**config.mk**
```make
export PLATFORM = ihp-sg13g2
export DESIGN_NAME = fifo_multicanal
export DESIGN_NICKNAME = d
export VERILOG_FILES = /design/src/rtl/fifo_multicanal.sv
export SDC_FILE = /design/constraint.sdc
export NUM_CORES = 1
export LEC_CHECK = 0
export BUFFER_PORTS_ARGS = -buffer_cell sg13g2_buf_2
export CORE_ASPECT_RATIO = 0.5
export CORE_UTILIZATION = 60
export DETAILED_ROUTE_END_ITERATION = 12
export GPL_ROUTABILITY_DRIVEN = 0
export GPL_TIMING_DRIVEN = 1
export PLACE_DENSITY = 0.8
export SYNTH_ARGS = -nofsm -noshare
export SYNTH_HDL_FRONTEND = slang
export SYNTH_SLANG_ARGS = --single-unit
```
**constraint.sdc**
```tcl
create_clock -name clk -period 3.1 [get_ports clk]
set_clock_uncertainty 0.05 [all_clocks]
set_input_delay 0.31 -clock clk [delete_from_list [all_inputs] [get_ports clk]]
set_output_delay 0.31 -clock clk [all_outputs]
set_load 0.02 [all_outputs]
```
**src/rtl/fifo_multicanal.sv**
```systemverilog
// N-channel FIFO bank: independent per-channel pointers, counts, flags and sticky errors over one shared storage block.
// Optional per-channel occupancy output is enabled by defining FIFO_OCCUPANCY_EN.
module fifo_multicanal #(
  parameter int N_CHANNELS             = 4,
  parameter int FIFO_DEPTH             = 8,
  parameter int FIFO_WORD_SIZE         = 10,
  parameter int ALMOST_EMPTY_THRESHOLD = 2,
  parameter int ALMOST_FULL_THRESHOLD  = 6,
  localparam int FIFO_PTR_SIZE = $clog2(FIFO_DEPTH),
  localparam int CH_SIZE       = $clog2(N_CHANNELS)
) (
  input  logic                      clk,
  input  logic                      reset,
  input  logic [FIFO_WORD_SIZE-1:0] data_in,
  input  logic                      wr_en,
  input  logic [CH_SIZE-1:0]        wr_ch,
  input  logic                      rd_en,
  input  logic [CH_SIZE-1:0]        rd_ch,
  output logic [FIFO_WORD_SIZE-1:0] data_out,
  output logic                      valid_out,
  output logic [N_CHANNELS-1:0]     empty_flag,
  output logic [N_CHANNELS-1:0]     full_flag,
  output logic [N_CHANNELS-1:0]     almost_empty_flag,
  output logic [N_CHANNELS-1:0]     almost_full_flag,
  output logic [N_CHANNELS-1:0]     error_flag
`ifdef FIFO_OCCUPANCY_EN
  ,
  output logic [N_CHANNELS*(FIFO_PTR_SIZE+1)-1:0] occupancy
`endif
);

  localparam int CNT_W = FIFO_PTR_SIZE + 1;
  localparam logic [CNT_W-1:0] CNT_ZERO = '0;
  localparam logic [CNT_W-1:0] CNT_ONE  = CNT_W'(1);
  localparam logic [CNT_W-1:0] CNT_FULL = CNT_W'(FIFO_DEPTH);
  localparam logic [CNT_W-1:0] CNT_AE   = CNT_W'(ALMOST_EMPTY_THRESHOLD);
  localparam logic [CNT_W-1:0] CNT_AF   = CNT_W'(ALMOST_FULL_THRESHOLD);
  localparam logic [FIFO_PTR_SIZE-1:0] PTR_ONE = FIFO_PTR_SIZE'(1);

  logic [FIFO_WORD_SIZE-1:0] mem [N_CHANNELS][FIFO_DEPTH];
  logic [FIFO_PTR_SIZE-1:0]  wr_ptr [N_CHANNELS];
  logic [FIFO_PTR_SIZE-1:0]  rd_ptr [N_CHANNELS];
  logic [CNT_W-1:0]          count  [N_CHANNELS];

  logic                  wr_accept;
  logic                  rd_accept;
  logic [N_CHANNELS-1:0] inc;
  logic [N_CHANNELS-1:0] dec;

  always_comb begin
    empty_flag        = '0;
    full_flag         = '0;
    almost_empty_flag = '0;
    almost_full_flag  = '0;
    for (int c = 0; c < N_CHANNELS; c++) begin
      empty_flag[c]        = (count[c] == CNT_ZERO);
      full_flag[c]         = (count[c] == CNT_FULL);
      almost_empty_flag[c] = (count[c] <= CNT_AE);
      almost_full_flag[c]  = (count[c] >= CNT_AF);
    end
  end

  // A full channel still accepts a write when the same edge reads a word out of it.
  assign rd_accept = rd_en & ~empty_flag[rd_ch];
  assign wr_accept = wr_en & (~full_flag[wr_ch] | (rd_accept & (rd_ch == wr_ch)));

  always_comb begin
    inc = '0;
    dec = '0;
    for (int c = 0; c < N_CHANNELS; c++) begin
      inc[c] = wr_accept & (wr_ch == CH_SIZE'(c));
      dec[c] = rd_accept & (rd_ch == CH_SIZE'(c));
    end
  end

  always_ff @(posedge clk) begin
    if (!reset && wr_accept) mem[wr_ch][wr_ptr[wr_ch]] <= data_in;
  end

  // Output handshake: valid_out is a one-cycle qualifier with no ready; data_out carries the
  // word of the read accepted on the previous edge, and holds its value when valid_out is low.
  always_ff @(posedge clk) begin
    if (reset) begin
      for (int c = 0; c < N_CHANNELS; c++) begin
        wr_ptr[c] <= '0;
        rd_ptr[c] <= '0;
        count[c]  <= '0;
      end
      data_out   <= '0;
      valid_out  <= 1'b0;
      error_flag <= '0;
    end else begin
      valid_out <= rd_accept;
      if (rd_accept) data_out <= mem[rd_ch][rd_ptr[rd_ch]];
      for (int c = 0; c < N_CHANNELS; c++) begin
        if (inc[c]) wr_ptr[c] <= wr_ptr[c] + PTR_ONE;
        if (dec[c]) rd_ptr[c] <= rd_ptr[c] + PTR_ONE;
        if (inc[c] && !dec[c])      count[c] <= count[c] + CNT_ONE;
        else if (dec[c] && !inc[c]) count[c] <= count[c] - CNT_ONE;
      end
      if (rd_en && !rd_accept) error_flag[rd_ch] <= 1'b1;
      if (wr_en && !wr_accept) error_flag[wr_ch] <= 1'b1;
    end
  end

`ifdef FIFO_OCCUPANCY_EN
  for (genvar g = 0; g < N_CHANNELS; g++) begin : g_occ
    assign occupancy[g*CNT_W +: CNT_W] = count[g];
  end
`endif

endmodule
```
==> results of run 1 <==
[metal layers]
layer	vias to the layer above	share of wire
Metal5	-	0
Metal4	0	0.016
Metal3	188	0.47
Metal2	5355	0.51
Metal1	5694	-
[per-stage QoR]
step	setup WS, ns	hold slack, ns	power, mW	utilization
2_1_floorplan	1.36	0.227	7.67	-
5_1_grt	0.493	0.167	12.2	0.692
3_3_place_gp	0.505	0.252	7.84	0.645
4_1_cts	0.718	0.157	11.9	0.692
3_5_place_dp	0.465	0.260	7.87	0.645
6_report	0.668	0.190	11.9	0.692
[sequential cells by signal, indices dropped and copies added (netlist names)]
| signal | count |
|---|---|
| data_out | 10 |
| wr_ptr | 12 |
| error_flag | 4 |
| valid_out | 1 |
| mem | 320 |
| count | 16 |
| rd_ptr | 12 |
[kinds of logic (layout without fill, tap and decap cells)]
logic type                count (synthesis)  count (layout)  share of synthesized area
muxes                                   441             441                      0.297
DFF                                     375             375                      0.539
and+or+nand+nor                         216             216                     0.0643
buffers and inverters                   184             265                     0.0666
AOI/OAI and AO/OA                        80              80                     0.0244
xor gates and xnor gates                 20              20                    0.00852
other                                     1             375                   0.000213
[cells in the final DEF (no fill, tap or decap), types with 2 or more instances in the layout]
master and count:
nor2b_1 23, nor3_1 20, nand4_1 4, inv_1 20, a21oi_1 30, or2_1 9
a22oi_1 3, nand3b_1 5, or3_1 2, a221oi_1 4, buf_16 57, o21ai_1 24
and2_1 9, and3_1 3, nand2_1 21, xnor2_1 12, nor2_1 47, a21o_1 14
mux2_1 327, tiehi 375, nand2b_1 9, and4_1 5, buf_4 2, nor4_2 6
nand3_1 18, buf_2 52, mux4_1 105, a21oi_2 5, mux2_2 9, or4_1 2
or3_2 6, xor2_1 8, buf_1 132, nor3_2 20, nor4_1 5, dfrbpq_1 375
[power breakdown]
| group | total, mW | switching, mW | internal, mW |
|---|---|---|---|
| registers | 7.04 | 0.113 | 6.93 |
| clock network | 4.09 | 1.42 | 2.67 |
| logic | 0.802 | 0.399 | 0.403 |
| total | 11.9 | 1.93 | 10.0 |
[worst max path at each step]
stage | to
floorplan | mem[2][49]$_DFFE_PP_
global placement | data_out[4]$_SDFFE_PP0P_
detailed placement | data_out[2]$_SDFFE_PP0P_
CTS | mem[0][30]$_DFFE_PP_
global route | mem[0][30]$_DFFE_PP_
finish | mem[0][30]$_DFFE_PP_
[area by class of cell]
cell class | instances | share of cell area
Clock inverter | 1 | 0.000141
Timing Repair Buffer | 187 | 0.0383
Inverter | 20 | 0.00286
Tie cell | 375 | 0.0703
Sequential cell | 375 | 0.475
Multi-Input combinational cell | 757 | 0.347
Clock buffer | 57 | 0.0668
==> qor.yml, run 1 <==
setup_tns_ns: 0
cp_data_arrival_time_ns: 2.54
timing.final.crit_share: 0.784
rr_endpoint: "mem[0][30]$_DFFE_PP_"
status: "finished, final reports clean"
yosysTopAreaCell: "dfrbpq_1"
viasPerCell: 6.34
layout-drive-gt1-share: 0.0909
wire_per_inst_um: 35.2
ant_nets: 0
drv_fanout: 0
setup.worst_path.start: "count[1][1]$_SDFFCE_PN0P_"
grt_pass1_wl_um: 93900
peakVddDrop_v: 0.00225
crit_top_cell: "buf_1"
postCtsSetupRepairBufs: 0
final-seq-area_sq_um: 18400
drt_iter0_markers: 542
path_class: "reg2reg"
dpl_cell_area_sq_um: 36100
hpwl_um: 47400
syn_area_sq_um: 34100
path_clk_slew_ns: 0.03
cp.depth: 10
postSynthCellCount: 1317
num-fill-cells: 2293
synth.top_cell.area_share: 0.539
area_growth_syn_to_layout_pct: 13.6
grt_use_metal4: 0.000615
crit_family: "simple AND/OR/NAND/NOR gates"
h-tree-depth: 3
vias: 11200
stdcell_area_sq_um: 38700
core_sq_um: 56000
die_h_um: 204
max_stage_delay_ns: 0.25
use_metal2: 0.247
ys_seq_elements: 375
grtUsagemetal3: 0.185
antenna_found_initial: 0
p_per_area_nw_per_um2: 308
pin_count: 49
end_kind: "register"
initial_core_util: 0.609
slew_violations: 0
rows: 44
syn_area_per_cell_sq_um: 25.9
min_delay_path_depth: 2
die_w_um: 372
overflow: 0
portBuffers: 48
required_ns: 3.21
timing.rr.start: "count[1][1]$_SDFFCE_PN0P_"
num_antenna_cells: 0
slowest_stage: "buf_1"
ys.warnings.count: 1
place_inst: 1714
tapCellCount: 0
hold_viol_final: 0
clk_latency_ns: 0.28
rsz0062_at_grt: "false"
crit_path_start_kind: "register"
fin_crit_ns: 2.43
instances_no_fill: 1772
cts_sinks: 375
maxSlewHeadroom: 0.743
fmaxAchievable_ghz: 0.411
crit_buf_inv: 4
yosysSeqAreaShare: 0.539
grt-busiest-layer: "Metal2"
cts_buffers: 56
clk_path_buf_depth: 3
cts_hold_buf: 0
crit_chain: "buf_1 > nor4_2 > nand3_1 > and4_2 > a21oi_2 > buf_2 > buf_1 > or3_2 > buf_1 > mux2_1"
post_cts_resized: 0
routed_wl_um: 62400
wl_metal3_um: 29600
ys_top_cells_by_area: "dfrbpq_1 54%, mux2_1 17%, mux4_1 12%"
grt_start_max_net_pins: 9
synthFlopType: "dfrbpq_1"
worst-path-max-fanout: 8
leakagePower_nw: 1350
dr_wl_metal4_um: 977
fin_nets: 1790
hold_class: "in2reg"
grt_util_all_layers: 0.107
worstRegToRegCells: 10
netlist_top_cells_count: "375 x dfrbpq_1, 327 x mux2_1, 105 x mux4_1"
multi_input_area_sq_um: 13400
drv_cap: 0
setup_viol: 0
drc: 0
wirelength_metal2_um: 31800
cts_root_buf: "buf_16"
hold_path_end: "wr_ptr[1][1]$_SDFFCE_PN0P_"
min_from: "reset"
cts_tree: "done"
yosysMostFrequentCell: "dfrbpq_1"
grt_pass1_vias: 12200
synth_cell_types: 40
firstDrtPassIters: 4
r2r_slack_ns: 0.67
die-area_sq_um: 75700
worst_pin_slew_ns: 0.646
No activity file was read; power rests on OpenSTA's default activity.
==> inputs of run 2 (changes only) <==
--- a/config.mk
+++ b/config.mk
@@ -7,11 +7,11 @@
 export LEC_CHECK = 0
 export BUFFER_PORTS_ARGS = -buffer_cell sg13g2_buf_2
 export CORE_ASPECT_RATIO = 0.5
-export CORE_UTILIZATION = 60
+export CORE_UTILIZATION = 56
 export DETAILED_ROUTE_END_ITERATION = 12
 export GPL_ROUTABILITY_DRIVEN = 0
 export GPL_TIMING_DRIVEN = 1
-export PLACE_DENSITY = 0.8
+export PLACE_DENSITY = 0.79
 export SYNTH_ARGS = -nofsm -noshare
 export SYNTH_HDL_FRONTEND = slang
 export SYNTH_SLANG_ARGS = --single-unit
==> constraint.sdc (replaced) <==
create_clock -name clk -period 2.1 [get_ports clk]
set_clock_uncertainty 0.05 [all_clocks]
set_input_delay 0.21 -clock clk [delete_from_list [all_inputs] [get_ports clk]]
set_output_delay 0.21 -clock clk [all_outputs]
set_load 0.02 [all_outputs]
==> run 2 against run 1 <==
Effect of this change:
- core utilization shrank 3.1 points
- sequential cell count is the same
- largest power group unchanged
- first-iteration DRC count shrank 7.4%
- highest routed layer unchanged
- global-route usage shrank 1.3 points
- via count shrank 0.95%
- clock power grew 47%
==> qor.yml, run 2 (synthesis results as in run 1) <==
postCtsSetupRepairBufs: 0  # unchanged
grt_start_max_net_pins: 9  # unchanged
wire_per_inst_um: 32.8  # -6.9%
post_cts_resized: 0  # unchanged
stdcell_area_sq_um: 39100  # +1.1%
portBuffers: 48  # unchanged
cts_sinks: 375  # unchanged
area_growth_syn_to_layout_pct: 14.9
viasPerCell: 6.18  # -2.5%
rows: 45  # +2.3%
h-tree-depth: 3  # unchanged
setup_tns_ns: 0  # unchanged
num_antenna_cells: 0  # unchanged
timing.rr.start: "count[0][0]$_SDFFCE_PN0P_"
worst-path-max-fanout: 8  # unchanged
rsz0062_at_grt: "false"
r2r_slack_ns: 0.14  # -0.53 ns
path_clk_slew_ns: 0.03  # about the same
cts_buffers: 56  # unchanged
grt_util_all_layers: 0.0941  # -0.0130
fmaxAchievable_ghz: 0.509  # +24%
path_class: "reg2reg"
tapCellCount: 0  # unchanged
p_per_area_nw_per_um2: 448  # +45%
crit_path_start_kind: "register"
dr_wl_metal4_um: 928  # -5.0%
max_stage_delay_ns: 0.23  # -0.02 ns
dpl_cell_area_sq_um: 36600  # +1.2%
peakVddDrop_v: 0.00726  # +220%
clk_latency_ns: 0.27  # about the same
drv_fanout: 0  # unchanged
worstRegToRegCells: 9  # -1
crit_chain: "nor3_1 > nand3_1 > and4_1 > a21oi_2 > buf_8 > buf_4 > or3_2 > buf_2 > mux2_1"
layout-drive-gt1-share: 0.112  # +0.0207
drv_cap: 0  # unchanged
pin_count: 49  # unchanged
status: "finished, final reports clean"
leakagePower_nw: 1550  # +15%
cp-endpoint: "mem[2][1]$_DFFE_PP_"
fin_ws_ns: 0.136  # -0.532 ns
cts_tree: "done"
die-area_sq_um: 80400  # +6.2%
antenna_found_initial: 0  # unchanged
setup_viol: 0  # unchanged
hpwl_um: 45600  # -3.8%
cts_root_buf: "buf_16"
vias: 11100  # -0.95%
cp_data_arrival_time_ns: 2.06  # -0.48 ns
setup.worst_path.start: "count[0][0]$_SDFFCE_PN0P_"
grt_pass1_wl_um: 90400  # -3.8%
crit_family: "simple AND/OR/NAND/NOR gates"
clk_path_buf_depth: 3  # unchanged
drt_iter0_markers: 502  # -7.4%
die_h_um: 209  # +2.9%
slew_violations: 0  # unchanged
required_ns: 2.20  # -1.01 ns
drc: 0  # unchanged
end_kind: "register"
preCtsSetupSlack_ns: 0.0944  # -0.371 ns
slowest_stage: "a21oi_2"
maxSlewHeadroom: 0.747  # +0.00490
wl_metal3_um: 27800  # -6.0%
timing.final.crit_share: 0.935  # +0.151
routed_wl_um: 59100  # -5.4%
initial_core_util: 0.575  # -0.0340
crit_buf_inv: 3  # -1
hold_viol_final: 0  # unchanged
die_w_um: 384  # +3.2%
overflow: 0  # unchanged
ant_nets: 0  # unchanged
fin_crit_ns: 1.96  # -0.468 ns
cts_hold_buf: 0  # unchanged
final_cell_mix: "375 x dfrbpq_1, 375 x tiehi, 327 x mux2_1"
hold_class: "in2reg"
hold_slack_ns: 0.0644  # -0.126 ns
grt_pass1_vias: 12200  # -0.11%
worst_pin_slew_ns: 0.633  # -0.0123 ns
core_sq_um: 59300  # +5.9%
wirelength_metal2_um: 30300  # -4.8%
largest_register_ff_count: 320  # unchanged
rr_endpoint: "mem[2][1]$_DFFE_PP_"
fin_nets: 1819  # +1.6%
firstDrtPassIters: 4  # unchanged
cp.depth: 9  # -1
==> run 2: worst min path at each step <==
| stage | startpoint | to | depth (start not counted) |
|---|---|---|---|
| 6_report | reset | wr_ptr[0][1]$_SDFFCE_PN0P_ | 2 |
| 5_1_grt | reset | wr_ptr[2][1]$_SDFFCE_PN0P_ | 2 |
| 4_1_cts | reset | wr_ptr[0][1]$_SDFFCE_PN0P_ | 2 |
| 3_5_place_dp | wr_ptr[0][2]$_SDFFCE_PN0P_ | wr_ptr[0][2]$_SDFFCE_PN0P_ | 2 |
| 3_3_place_gp | wr_ptr[0][2]$_SDFFCE_PN0P_ | wr_ptr[0][2]$_SDFFCE_PN0P_ | 2 |
| 2_1_floorplan | wr_ptr[0][2]$_SDFFCE_PN0P_ | wr_ptr[0][2]$_SDFFCE_PN0P_ | 2 |
==> run 2: where the power goes <==
| part | total, mW | internal (mW) | switching [mW] |
|---|---|---|---|
| clock network | 6.02 | 3.95 | 2.07 |
| registers | 10.4 | 10.2 | 0.160 |
| logic | 1.15 | 0.604 | 0.542 |
| total | 17.6 | 14.8 | 2.77 |
==> run 2: worst reg2reg max path, delay by kind of cell (launching register included) <==
kind	cells	stage delay, ns
muxes	1	0.20
AOI/OAI and AO/OA	1	0.23
buffers and inverters	3	0.44
and+or+nand+nor	4	0.70
DFF	1	0.22
==> run 2: routing by layer <==
| metal | track usage | part of all wire |
|---|---|---|
| Metal2 | 0.217 | 0.51 |
| Metal3 | 0.163 | 0.47 |
| Metal4 | 0.000732 | 0.016 |
| Metal5 | 0 | 0 |
==> run 2: final cells by class <==
class | count | area, sq um
repair buffers | 216 | 1920
flip-flops and latches | 375 | 18400
fillers | 2503 | 20100
tie cells | 375 | 2720
multi-input cells | 757 | 13400
inverters | 20 | 111
clock buffers | 57 | 2590
clock inverters | 1 | 5.44
==> run 2: per-stage QoR <==
step	cells	utilization	total power [mW]
after global placement	1743	0.617	11.5
final	1801	0.660	17.6
after global routing	1801	0.660	18.0
after detailed placement	1743	0.617	11.6
after floorplan	1691	-	11.3
after CTS	1801	0.660	17.6
==> inputs of run 3 (changes only) <==
--- a/config.mk
+++ b/config.mk
@@ -5,7 +5,7 @@
 export SDC_FILE = /design/constraint.sdc
 export NUM_CORES = 1
 export LEC_CHECK = 0
-export BUFFER_PORTS_ARGS = -buffer_cell sg13g2_buf_2
+export BUFFER_PORTS_ARGS = -buffer_cell sg13g2_buf_1
 export CORE_ASPECT_RATIO = 0.5
 export CORE_UTILIZATION = 56
 export DETAILED_ROUTE_END_ITERATION = 12
==> run 3 against run 2 <==
Effect of this change:
- critical path depth unchanged
- sequential power about the same
- core utilization decreased by 0.083 points
- critical endpoint is now mem[1][19]$_DFFE_PP_
- largest cell class unchanged
- maximum frequency decreased by 1.9%
- clock-buffer cell count unchanged
==> qor.yml, run 3 (synthesis results as in run 1) <==
drt_iter0_markers: 517  # +3.0%
preCtsSetupSlack_ns: -0.0314  # -0.126 ns
vias: 11300  # +1.5%
use_metal2: 0.233  # +0.0156
setup_viol: 0  # unchanged
viasPerCell: 6.25  # +1.1%
fmaxAchievable_ghz: 0.500  # -1.9%
grt-busiest-layer: "Metal2"
worstRegToRegCells: 9  # unchanged
place_inst: 1748  # +0.29%
drc: 0  # unchanged
status: "finished, final reports clean"
num_antenna_cells: 0  # unchanged
pin_count: 49  # unchanged
grt_util_all_layers: 0.0979  # +0.00386
final_cell_mix: "375 x dfrbpq_1, 375 x tiehi, 327 x mux2_1"
path_class: "reg2reg"
portBuffers: 48  # unchanged
core_sq_um: 59300  # unchanged
hold_class: "in2reg"
cts_tree: "done"
netSwitchingFraction: 0.160  # +0.00162
antenna_found_initial: 0  # unchanged
rows: 45  # unchanged
setup_tns_ns: 0  # unchanged
drv_fanout: 0  # unchanged
initial_core_util: 0.575  # unchanged
required_ns: 2.21  # about the same
clk_latency_ns: 0.28  # about the same
timing.final.crit_share: 0.953  # +0.0179
slowest_stage: "dfrbpq_1"
drv_cap: 0  # unchanged
fin_nets: 1826  # +0.38%
grt_pass1_vias: 12300  # +0.96%
dpl_cell_area_sq_um: 36500  # -0.17%
cp_data_arrival_time_ns: 2.11  # +0.05 ns
grtUsagemetal3: 0.165  # +0.00178
stdcell_area_sq_um: 39100  # -0.13%
leakagePower_nw: 1540  # -0.32%
end_kind: "register"
largest_register_ff_count: 320  # unchanged
firstDrtPassIters: 4  # unchanged
instances_no_fill: 1808  # +0.39%
routed_wl_um: 61100  # +3.4%
worst-path-max-fanout: 8  # unchanged
max_stage_delay_ns: 0.27  # +0.04 ns
p_sw_mw: 2.81  # +1.1%
min_delay_path_depth: 2  # unchanged
power_mw: 17.6  # +0.12%
min_from: "reset"
seq_power_share: 0.591  # about the same
p_per_area_nw_per_um2: 450  # +0.25%
clk_path_buf_depth: 3  # unchanged
cts_root_buf: "buf_16"
area_growth_syn_to_layout_pct: 14.7
crit_path_start_kind: "register"
grt_use_metal4: 0.000262  # -0.000471
wire_per_inst_um: 33.8  # +3.0%
p_int_mw: 14.8  # about the same
grt_pass1_wl_um: 93200  # +3.1%
layout-drive-gt1-share: 0.0885  # -0.0231
cts_sinks: 375  # unchanged
crit_chain: "nor4_2 > a22oi_1 > and4_2 > a21oi_2 > buf_2 > buf_1 > nor3_1 > buf_4 > mux2_1"
cts_buffers: 56  # unchanged
p_comb_frac: 0.066  # about the same
die_h_um: 209  # unchanged
cts_hold_buf: 0  # unchanged
ant_nets: 0  # unchanged
hpwl_um: 46400  # +1.9%
grt_start_max_net_pins: 9  # unchanged
setup.worst_path.start: "count[2][0]$_SDFFCE_PN0P_"
h-tree-depth: 3  # unchanged
timing.rr.start: "count[2][0]$_SDFFCE_PN0P_"
tapCellCount: 0  # unchanged
rsz0062_at_grt: "false"
slew_violations: 0  # unchanged
post_cts_resized: 0  # unchanged
worst_pin_slew_ns: 0.651  # +0.0179 ns
overflow: 0  # unchanged
maxSlewHeadroom: 0.740  # -0.00714
path_clk_slew_ns: 0.03  # about the same
peakVddDrop_v: 0.00382  # -47%
hold_viol_final: 0  # unchanged
power_frac_clock: 0.343  # about the same
fin_crit_ns: 2.00  # +0.0375 ns
fin_ws_ns: 0.0990  # -0.0375 ns
die_w_um: 384  # unchanged
die-area_sq_um: 80400  # unchanged
run 3: changes by cell type in the layout (fill, tap and decap cells not counted), sizes merged:
cell	previous run	this run
buf	273	280
run 3: power by group through the flow:
| stage | Clock, mW | Sequential (mW) | Combinational [mW] |
|---|---|---|---|
| 2_1_floorplan | 0 | 10.4 | 0.924 |
| 6_report | 6.03 | 10.4 | 1.16 |
| 5_1_grt | 6.30 | 10.4 | 1.25 |
| 4_1_cts | 6.05 | 10.4 | 1.14 |
| 3_3_place_gp | 0 | 10.4 | 1.11 |
| 3_5_place_dp | 0 | 10.5 | 1.13 |
run 3: per-stage QoR:
step | utilization | hold WS [ns]
finish | 0.660 | 0.126
global route | 0.660 | 0.0888
CTS | 0.659 | 0.0790
detailed placement | 0.616 | 0.259
global placement | 0.616 | 0.243
floorplan | - | 0.227
run 3: path summary, 6_finish.rpt:
path                                 to  slack (ns)
max                mem[1][19]$_DFFE_PP_         0.1
max reg2reg        mem[1][19]$_DFFE_PP_         0.1
min reg2reg        mem[0][74]$_DFFE_PP_        0.26
min          wr_ptr[0][1]$_SDFFCE_PN0P_        0.13
run 3: final cells by class:
cell class / count / area, sq um
Clock buffer: 57 / 2590
Clock inverter: 1 / 5.44
Fill cell: 2519 / 20200
Inverter: 20 / 111
Multi-Input combinational cell: 757 / 13400
Sequential cell: 375 / 18400
Tie cell: 375 / 2720
Timing Repair Buffer: 223 / 1870
run 3: timing repair:
| action | CTS | global route |
|---|---|---|
| hold endpoints to repair | 0 | 0 |
| setup buffers | 0 | 2 |
| endpoints found under the setup margin | 0 | 34 |
run 3: routing by layer:
| metal | part of all wire | wire length [um] |
|---|---|---|
| Metal2 | 0.52 | 31800 |
| Metal3 | 0.46 | 28300 |
| Metal4 | 0.016 | 989 |
| Metal5 | 0 | 0 |
run 3: critical path, delay by kind of cell (launching register included):
family	cells	cell delay, ns
compound gates	2	0.27
simple gates	3	0.58
buf+inv	3	0.52
flops	1	0.27
mux	1	0.18
